==> src/rtl/gun_unit.sv <==
// Player weapon block: maps mouse bins to a screen aim point, fires on the left
// button with a fixed cooldown, and flags crosshair pixels for the VGA pipeline.
module gun_unit #(
   parameter int unsigned BIN_W     = 6,
   parameter int unsigned BIN_SIZE  = 10,
   parameter int unsigned CD_TICKS  = 19_999_999,
   parameter int unsigned CNT_W     = $clog2(CD_TICKS),
   parameter int unsigned XH_RADIUS = 32,
   parameter int unsigned MAX_H     = 480
) (
   input  logic             clk,
   input  logic             reset,
   input  logic             start,
   input  logic [9:0]       x,
   input  logic [8:0]       y,
   input  logic [BIN_W-1:0] bin_x,
   input  logic [BIN_W-1:0] bin_y,
   input  logic             button_left,
   output logic [9:0]       shoot_x,
   output logic [8:0]       shoot_y,
   output logic             shot,
   output logic             render,
   output logic             cd
);

   localparam int unsigned XW    = 10;
   localparam int unsigned YW    = 9;
   localparam int unsigned BOX   = 2 * XH_RADIUS;
   localparam int unsigned RW    = $clog2(BOX);
   localparam int unsigned SQW   = 2 * RW + 3;
   localparam int unsigned GAP_L = XH_RADIUS - 4;
   localparam int unsigned GAP_H = XH_RADIUS + 3;
   localparam int unsigned RIN2  = (XH_RADIUS - 4) * (XH_RADIUS - 4);
   localparam int unsigned ROUT2 = (XH_RADIUS - 2) * (XH_RADIUS - 2);

   typedef enum logic {IDLE, CD} state_t;

   state_t           state;
   logic [CNT_W-1:0] cnt;

   logic [XW-1:0] cx, tx, dx;
   logic [YW-1:0] cy, ty, dy;
   logic          in_box, on_axis, in_gap, arm, ring;
   logic signed [RW:0]    rx, ry;
   logic signed [SQW-1:0] rxe, rye, r2;

   logic unused_start;
   assign unused_start = start;

   // Aim point; mouse y grows upward so it is flipped against the screen height.
   assign cx      = XW'(32'(bin_x) * BIN_SIZE);
   assign cy      = YW'(32'(MAX_H) - 32'(bin_y) * BIN_SIZE);
   assign shoot_x = cx;
   assign shoot_y = cy;
   assign tx      = cx - XW'(XH_RADIUS);
   assign ty      = cy - YW'(XH_RADIUS);

   assign shot = (state == IDLE) && button_left;
   assign cd   = (state == CD);

   // Fire/cooldown controller with its saturating cycle counter.
   always_ff @(posedge clk) begin
      if (reset) begin
         state <= IDLE;
         cnt   <= '0;
      end else begin
         case (state)
            IDLE:    if (shot) state <= CD;
            CD:      if (cnt == CNT_W'(CD_TICKS)) state <= IDLE;
            default: state <= IDLE;
         endcase
         if (shot)
            cnt <= '0;
         else if (state == CD && cnt != CNT_W'(CD_TICKS))
            cnt <= cnt + CNT_W'(1);
      end
   end

   // Pixel offset from the crosshair's top-left corner; edges wrap modulo the screen.
   assign dx     = x - tx;
   assign dy     = y - ty;
   assign in_box = (dx < XW'(BOX)) && (dy < YW'(BOX));

   assign on_axis = (dx == XW'(XH_RADIUS - 1)) || (dx == XW'(XH_RADIUS)) ||
                    (dy == YW'(XH_RADIUS - 1)) || (dy == YW'(XH_RADIUS));
   assign in_gap  = (dx >= XW'(GAP_L)) && (dx <= XW'(GAP_H)) &&
                    (dy >= YW'(GAP_L)) && (dy <= YW'(GAP_H));
   assign arm     = on_axis && !in_gap;

   // Ring term only matters inside the box, so the low offset bits suffice.
   assign rx   = $signed({1'b0, dx[RW-1:0]}) - $signed((RW+1)'(XH_RADIUS));
   assign ry   = $signed({1'b0, dy[RW-1:0]}) - $signed((RW+1)'(XH_RADIUS));
   assign rxe  = {{(RW+2){rx[RW]}}, rx};
   assign rye  = {{(RW+2){ry[RW]}}, ry};
   assign r2   = rxe * rxe + rye * rye;
   assign ring = (r2 >= $signed(SQW'(RIN2))) && (r2 <= $signed(SQW'(ROUT2)));

   always_ff @(posedge clk) begin
      if (reset) render <= 1'b0;
      else       render <= in_box && (arm || ring);
   end

endmodule

==> config.mk <==
export PLATFORM = ihp-sg13g2
export DESIGN_NAME = gun_unit
export DESIGN_NICKNAME = d
export VERILOG_FILES = /design/src/rtl/gun_unit.sv
export SDC_FILE = /design/constraint.sdc
export NUM_CORES = 1
export LEC_CHECK = 0
export BUFFER_PORTS_ARGS = -buffer_cell sg13g2_buf_4
export CAP_MARGIN = 0
export CORE_ASPECT_RATIO = 0.7
export CORE_MARGIN = 20
export CORE_UTILIZATION = 35
export CTS_BUF_LIST = sg13g2_buf_4 sg13g2_buf_8
export CTS_CLUSTER_SIZE = 4
export DETAILED_ROUTE_END_ITERATION = 10
export GPL_ROUTABILITY_DRIVEN = 0
export SETUP_SLACK_MARGIN = 0.02
export SKIP_CTS_REPAIR_TIMING = 1
export SLEW_MARGIN = 20
export SYNTH_ARGS = -nofsm -noshare
export SYNTH_HDL_FRONTEND = slang
export SYNTH_SLANG_ARGS = --single-unit
==> constraint.sdc <==
create_clock -name clk -period 5.2 [get_ports clk]
set_input_delay 1.04 -clock clk [delete_from_list [all_inputs] [get_ports clk]]
set_output_delay 1.04 -clock clk [all_outputs]
set_load 0.1 [all_outputs]
==> impl_metrics.yaml, run 1 <==
drt:
  drtAntennaViolNets: 0
  drc: 0
  first_pass_iters: 5
  viasPerCell: 6.45
  totalWireLength_um: 27800
  drt_iter0_drc: 323
  vias: 7345
  wire_per_inst_um: 24.4
timing:
  tns_ns: 0
  drv_fanout: 0
  fin_crit_sh: 0.912
  hold_viol: 0
  fmax_mhz: 211
  clock_skew_ns: 0.00217
  hold_ws_ns: 0.294
  slew_violations: 0
  setup_slack_ns: 0.459
  worstMarginPinSlew_ns: 0.557
  rsz0062_at_grt: "false"
  slew_headroom: 0.778
  setup_viol: 0
  period_minus_slack_ns: 4.74
critical_path:
  crit_start: "bin_y[1]"
  crit_arrival_ns: 4.73
  r2r_cells: 16
  r2r-start: "cnt[3]$_SDFFE_PP0P_"
  crit_fanout: 8
  worst-r2r-setup-slack_ns: 2.67
  critPathLaunchType: "primary input"
  end_kind: "flop"
  critPathRequiredTime_ns: 5.19
  rr_endpoint: "cnt[24]$_SDFFE_PP0P_"
  worstSetupPathType: "in2reg"
power:
  power_density_mw_per_mm2: 160
  p_int_w: 0.00106
  power.share.clock: 0.060
  power_frac_seq: 0.140
  p_leak_nw: 1330
  p_sw_frac: 0.480
  pwr-share-comb: 0.800
  ir_drop_v: 0.00750
  p_sw_w: 0.000975
clock_tree:
  clk_path_buf_depth: 2
  root_buffer: "buf_8"
  cts.htree.levels: 2
  numCtsBuffers: 5
  cts_tree: "built"
  cts_sinks: 27
  clock_latency_ns: 0.14
  clkTransAtPathRegs_ns: 0.03
synthesis:
  yosysWarnings: 1
  syn_inst: 1090
  synth_top_area_frac: 0.120
  synth.distinct_cells: 37
  synth_top_flop_cell: "dfrbpq_1"
  synth_area_per_cell_um2: 11.0
  synth.area.top_cells: "xnor2_1 (12%), dfrbpq_1 (11%), nor2_1 (7.6%)"
  syn_area_mm2: 0.0120
  yosysTopAreaCell: "xnor2_1"
  yosysSeqAreaShare: 0.110
  synth_seq_cells: 27
global_routing:
  antenna_found_initial: 0
  overflow: 0
  grt_pass1_wl_um: 43900
  grt_util_all_layers: 0.0695
  grt_max_degree: 9
  grt_pass1_vias: 7193
layout:
  drive_gt1_frac: 0.0650
  area_growth_syn_to_layout_pct: 5.60
  antennaDiodeCount: 0
  nets: 1175
  post-route-util: 0.379
die:
  io_pins: 57
  core_mm2: 0.0334
  die-area_mm2: 0.0509
  die_width_um: 261
  start_util: 0.359
  rows: 40
  num_tap_cells: 0
  fp.dieH_um: 195
placement:
  port_buffers: 53
  dp_slack_ns: 0.152
  dp_hpwl_um: 23500
hold_path:
  holdPathEnd: "cnt[7]$_SDFFE_PP0P_"
  hold_path_class: "reg2reg"
  min_from: "cnt[7]$_SDFFE_PP0P_"
  hold_depth: 2
job:
  maxCapViolCount: 0
outcome:
  status: "finished clean"
[synthesized netlist by cell type, types with 25 or more instances]
master and n:
dfrbpq_1 27, nor2_1 126, a21oi_1 71, nand4_1 28, and2_1 25, o21ai_1 84
buf_1 79, a221oi_1 35, a21o_1 27, a22oi_1 39, inv_1 33, nor3_1 35
nand2_1 106, nand3_1 55, xnor2_1 99, xor2_1 39
[per-stage QoR]
| step | instance area (um2) | total power [W] | instances |
|---|---|---|---|
| 6_report | 12700 | 0.00203 | 1139 |
| 5_1_grt | 12700 | 0.00220 | 1139 |
| 4_1_cts | 12600 | 0.00202 | 1132 |
| 3_5_place_dp | 12500 | 0.00190 | 1126 |
| 3_3_place_gp | 12500 | 0.00187 | 1126 |
| 2_1_floorplan | 12200 | 0.00162 | 1117 |
[cells in the final DEF (no fill, tap or decap), types with 20 or more instances in the layout]
| cell type | instances |
|---|---|
| nor2_1 | 126 |
| nand2_1 | 106 |
| xnor2_1 | 99 |
| o21ai_1 | 84 |
| a21oi_1 | 71 |
| buf_1 | 71 |
| nand3_1 | 55 |
| buf_4 | 53 |
| xor2_1 | 39 |
| a22oi_1 | 39 |
| nor3_1 | 35 |
| a221oi_1 | 35 |
| inv_1 | 34 |
| nand4_1 | 28 |
| a21o_1 | 27 |
| dfrbpq_1 | 27 |
| tiehi | 27 |
| and2_1 | 25 |
| mux2_1 | 24 |
| nand2b_1 | 24 |
| or2_1 | 20 |
[cells by family (layout without fill, tap and decap cells)]
group	count (synthesis)	after routing	synth area share
xor gates and xnor gates	138	138	0.167
muxes	25	25	0.0380
AOI/OAI and AO/OA	260	260	0.228
DFF	27	27	0.110
buffers and inverters	145	167	0.0965
and+or+nand+nor	493	493	0.358
other	2	29	0.00121
[sequential cells by signal, summed over array words and instances, names as in the netlist]
signal  cells
cnt        25
cd          1
render      1
[cell type report]
type,instances,area (um2)
Multi-Input combinational cell,916,9510
Fill cell,2262,20700
Clock inverter,1,5.44
Inverter,34,187
Tie cell,29,210
Sequential cell,27,1320
Clock buffer,5,118
Timing Repair Buffer,127,1310
[how the worst max path moves through the flow]
stage | cells past startpoint | end
detailed placement | 19 | render$_SDFF_PP0_
floorplan | 22 | render$_SDFF_PP0_
finish | 22 | render$_SDFF_PP0_
global placement | 21 | render$_SDFF_PP0_
global route | 22 | render$_SDFF_PP0_
CTS | 21 | render$_SDFF_PP0_
[routing by layer]
metal	wire length, um	global-route usage	up-vias
Metal2	12700	0.146	3281
Metal5	87	0	-
Metal4	830	0	11
Metal3	14200	0.132	200
Metal1	-	-	3853
[power by group through the flow]
| stage | Clock (W) | Combinational [W] | Sequential [W] |
|---|---|---|---|
| 2_1_floorplan | 0 | 0.00133 | 0.000288 |
| 3_3_place_gp | 0 | 0.00158 | 0.000286 |
| 6_report | 0.000122 | 0.00163 | 0.000284 |
| 5_1_grt | 0.000131 | 0.00179 | 0.000284 |
| 3_5_place_dp | 0 | 0.00161 | 0.000286 |
| 4_1_cts | 0.000126 | 0.00162 | 0.000284 |
[critical path: stages]
cell	delay, ns
buf_4	0.07
buf_1	0.15
nor2b_1	0.11
a221oi_1	0.15
a221oi_1	0.21
o21ai_1	0.33
nand4_1	0.32
buf_1	0.13
buf_2	0.11
a221oi_1	0.27
a21oi_2	0.13
and2_1	0.11
and3_1	0.09
nor4_1	0.17
xnor2_1	0.18
xnor2_1	0.26
mux2_1	0.17
nand4_1	0.24
a21oi_1	0.14
o21ai_1	0.08
a21o_1	0.13
a221oi_1	0.16
Power figures use the tool's default switching activity.
==> run 2: changes to the inputs <==
- CORE_MARGIN: 20 -> 25
==> impl_metrics.yaml, run 2 (synthesis gave the netlist of run 1 again) <==
critical_path:
  crit_arrival_ns: 4.80
  critPathBufInv: 3
  critPathRequiredTime_ns: 5.19
  crit_path_cell_trace: "buf_4, buf_1, buf_1, xnor2_1, a22oi_1, xnor2_1, o21ai_1, nand4_1, a22oi_1, mux2_1, nor4_1, o21ai_1, nor2b_2, xnor2_1, a22oi_1, a221oi_1, nand4_1, a21oi_1, o21ai_1, a21o_1, a221oi_1"
  crit_slowest_cell: "o21ai_1"
  crit_family: "compound AO/OA/AOI/OAI gates"
  crit_fanout: 7
  critPathLaunchType: "primary input"
  worstSetupPathType: "in2reg"
  end_kind: "flop"
  max_stage_delay_ns: 0.33
global_routing:
  grt_max_degree: 9
  grt_pass1_wl_um: 45200
  grt_pass1_vias: 7270
  antenna_found_initial: 0
  grt_util_all_layers: 0.0663
  overflow: 0
timing:
  tns_ns: 0
  slew_violations: 0
  hold_viol: 0
  slew_headroom: 0.785
  setup_viol: 0
  fmax_mhz: 208
  clock_skew_ns: 0.00229
  period_minus_slack_ns: 4.81
  drv_fanout: 0
  rsz0062_at_grt: "false"
  fin_crit_sh: 0.924
  worstMarginPinSlew_ns: 0.538
drt:
  totalWireLength_um: 28200
  drc: 0
  viasPerCell: 6.46
  vias: 7323
  drt_iter0_drc: 434
  drtAntennaViolNets: 0
  wire_per_inst_um: 24.9
  first_pass_iters: 5
power:
  p_total_w: 0.00202
  p_int_w: 0.00105
  power_density_mw_per_mm2: 160
  power_frac_seq: 0.140
  p_sw_w: 0.000964
  p_sw_frac: 0.477
  ir_drop_v: 0.00331
  p_leak_nw: 1330
  power.share.clock: 0.061
  pwr-share-comb: 0.798
placement:
  dp_cells: 1127
  port_buffers: 53
  dp_hpwl_um: 23800
clock_tree:
  clock_latency_ns: 0.15
  cts_tree: "built"
  numCtsBuffers: 5
  root_buffer: "buf_8"
  cts_sinks: 27
  cts.htree.levels: 2
  clk_path_buf_depth: 2
  clkTransAtPathRegs_ns: 0.03
layout:
  final_cells: 1134
  antennaDiodeCount: 0
  layout_commonest_cell: "nor2_1"
  nets: 1170
  largest_register_ffs: 25
  most-common-layout-cells: "nor2_1 (126), nand2_1 (106), xnor2_1 (99)"
  drive_gt1_frac: 0.0635
  area_growth_syn_to_layout_pct: 5.19
  largest_register: "cnt"
die:
  core_mm2: 0.0333
  die-area_mm2: 0.0556
  num_tap_cells: 0
  start_util: 0.360
  io_pins: 57
  rows: 40
  die_width_um: 271
  fp.dieH_um: 205
outcome:
  status: "finished clean"
job:
  maxCapViolCount: 0
hold_path:
  hold_path_class: "reg2reg"
-- run 2: power by group through the flow --
stage / clock network, W / logic, W / registers (W)
floorplan: 0 / 0.00133 / 0.000288
global placement: 0 / 0.00158 / 0.000286
detailed placement: 0 / 0.00160 / 0.000286
CTS: 0.000126 / 0.00161 / 0.000283
global route: 0.000132 / 0.00180 / 0.000283
finish: 0.000124 / 0.00161 / 0.000284
-- run 2: cell type report --
cell class	count	area [um2]
inverters	34	187
clock buffers	5	118
multi-input cells	916	9500
flip-flops and latches	27	1320
tie cells	29	210
clock inverters	1	5.44
fillers	2257	20700
repair buffers	122	1270
-- run 2: metal layers --
layer,share of wire,global-route usage,vias to the layer above,wire length (um)
Metal2,0.46,0.140,3318,13000
Metal3,0.52,0.126,154,14500
Metal5,0.0024,0,-,67
Metal4,0.021,0,8,605
Metal1,-,-,3843,-
-- run 2: through the flow --
stage / instance area, um2 / utilization / setup WS, ns / hold WS [ns]
final: 12600 / 0.379 / 0.394 / 0.319
after global routing: 12600 / 0.379 / 0.0476 / 0.332
after CTS: 12600 / 0.378 / 0.379 / 0.316
after detailed placement: 12500 / 0.375 / 0.224 / 0.309
after global placement: 12500 / 0.375 / 0.301 / 0.293
after floorplan: 12200 / - / 0.546 / 0.273
-- run 2: path summary, 6_finish.rpt --
kind / from / to / slack (ns) / cells after the start
worst max-delay path: bin_y[1] / render$_SDFF_PP0_ / 0.39 / 21
worst min-delay path: cnt[7]$_SDFFE_PP0P_ / cnt[7]$_SDFFE_PP0P_ / 0.32 / 2
worst max register to register: cnt[3]$_SDFFE_PP0P_ / cnt[24]$_SDFFE_PP0P_ / 2.72 / 16
worst min register to register: cnt[7]$_SDFFE_PP0P_ / cnt[7]$_SDFFE_PP0P_ / 0.32 / 2
-- run 2: worst reg2reg max path, delay by kind of cell, from the launching register on --
family	cells	stage delay, ns
XOR/XNOR	1	0.11
flip-flops	1	0.22
AND/OR/NAND/NOR	15	2.03
==> run 3: changes to the inputs <==
- CELL_PAD_IN_SITES_DETAIL_PLACEMENT: default -> 0
- CELL_PAD_IN_SITES_GLOBAL_PLACEMENT: default -> 1
- PLACE_DENSITY_LB_ADDON: default -> 0.1
==> impl_metrics.yaml, run 3 (synthesis gave the netlist of run 1 again) <==
outcome:
  status: "finished clean"
layout:
  largest_register_ffs: 25
  area_growth_syn_to_layout_pct: 6.29
  drive_gt1_frac: 0.0634
  most-common-layout-cells: "nor2_1 (126), nand2_1 (106), xnor2_1 (99)"
  layout_commonest_cell: "nor2_1"
  nets: 1188
  antennaDiodeCount: 0
  largest_register: "cnt"
  fin_area_mm2: 0.0127
hold_path:
  hold_path_class: "reg2reg"
  hold_depth: 2
global_routing:
  grt_pass1_vias: 7630
  grt_pass1_wl_um: 48900
  grt_max_degree: 9
  overflow: 0
  antenna_found_initial: 0
  grt_util_all_layers: 0.0736
drt:
  first_pass_iters: 5
  wire_per_inst_um: 27.0
  maxUsedRoutingLayer: "Metal5"
  drt-metal2-wl_um: 13600
  totalWireLength_um: 31100
  vias: 7301
  viasPerCell: 6.34
  wl_metal4_um: 414
  wl_metal3_um: 17100
  drt_iter0_drc: 315
  drtAntennaViolNets: 0
  drc: 0
timing:
  rsz0062_at_grt: "false"
  clock_skew_ns: 0.00215
  slew_headroom: 0.812
  slew_violations: 0
  drv_fanout: 0
  period_minus_slack_ns: 4.78
  hold_ws_ns: 0.299
  setup_viol: 0
  fin_crit_sh: 0.919
  hold_viol: 0
  fmax_mhz: 209
  setup_slack_ns: 0.419
  tns_ns: 0
  worstMarginPinSlew_ns: 0.472
die:
  die-area_mm2: 0.0556
  fp.dieH_um: 205
  core_mm2: 0.0333
  io_pins: 57
  start_util: 0.360
  rows: 40
  num_tap_cells: 0
  die_width_um: 271
clock_tree:
  cts.htree.levels: 2
  clkTransAtPathRegs_ns: 0.03
  cts_tree: "built"
  clk_path_buf_depth: 2
  numCtsBuffers: 5
  root_buffer: "buf_8"
  clock_latency_ns: 0.14
  cts_sinks: 27
placement:
  dp_slack_ns: 0.283
  port_buffers: 53
  dp_hpwl_um: 26700
  placed_area_mm2: 0.0126
critical_path:
  crit_family: "compound AO/OA/AOI/OAI gates"
  max_stage_delay_ns: 0.30
  crit_fanout: 8
  critPathLaunchType: "primary input"
  critPathBufInv: 4
  worstSetupPathType: "in2reg"
  crit_arrival_ns: 4.77
  crit_slowest_cell: "xnor2_1"
  crit_path_cell_trace: "buf_4, xor2_1, nand2b_1, a22oi_1, a221oi_1, buf_1, xnor2_1, a22oi_1, nor4_1, nor4_1, buf_1, o21ai_1, nor2b_2, xnor2_1, buf_1, nor2_1, a221oi_1, nand4_1, a21oi_1, o21ai_1, a21o_1, a221oi_1"
  r2r_cells: 16
  critical_path_depth: 22
  end_kind: "flop"
  critPathRequiredTime_ns: 5.19
job:
  maxCapViolCount: 0
power:
  p_total_w: 0.00206
  ir_drop_v: 0.00481
  p_leak_nw: 1310
  power_density_mw_per_mm2: 162
[run 3: cell types whose count changed in the layout (fill, tap and decap cells not counted)]
cell / delta
buf_2: +1
buf_1: +17
[run 3: where the power goes]
part / switching (W) / internal (W)
clock: 0.0000480 / 0.0000716
sequential: 0.000000867 / 0.000283
combinational: 0.000948 / 0.000710
total: 0.000997 / 0.00106
[run 3: per-stage QoR]
step,instances,utilization
after global placement,1144,0.378
after CTS,1150,0.382
after detailed placement,1144,0.378
after global routing,1152,0.383
final,1152,0.383
after floorplan,1117,-
[run 3: path summary, 6_finish.rpt]
kind / from / endpoint / slack (ns)
max: bin_x[2] / render$_SDFF_PP0_ / 0.42
min: cnt[7]$_SDFFE_PP0P_ / cnt[7]$_SDFFE_PP0P_ / 0.30
max reg2reg: cnt[3]$_SDFFE_PP0P_ / cnt[24]$_SDFFE_PP0P_ / 2.77
min reg2reg: cnt[7]$_SDFFE_PP0P_ / cnt[7]$_SDFFE_PP0P_ / 0.30
[run 3: cell type report]
class / count / area, um2
clock buffers: 5 / 118
clock inverters: 1 / 5.44
fillers: 2303 / 20600
inverters: 34 / 187
multi-input cells: 916 / 9500
flip-flops and latches: 27 / 1320
tie cells: 29 / 210
repair buffers: 140 / 1410
[run 3: worst register-to-register path, stage delays in order (launching register included)]
cell and delay [ns]:
dfrbpq_1 0.21, nand4_1 0.11, nor2_1 0.10, and2_1 0.14
and4_1 0.20, and2_1 0.14, nand2_1 0.10, nor2_1 0.14
nand3_1 0.15, nor2_1 0.11, and2_1 0.14, and3_1 0.18
nand3_1 0.13, nor2_1 0.15, nand3_1 0.13, xnor2_1 0.11
nor2_1 0.05
[run 3: routing by layer]
| layer | track usage | vias to the layer above |
|---|---|---|
| Metal4 | 0.000545 | 2 |
| Metal1 | - | 3879 |
| Metal2 | 0.143 | 3331 |
| Metal5 | 0 | - |
| Metal3 | 0.149 | 89 |
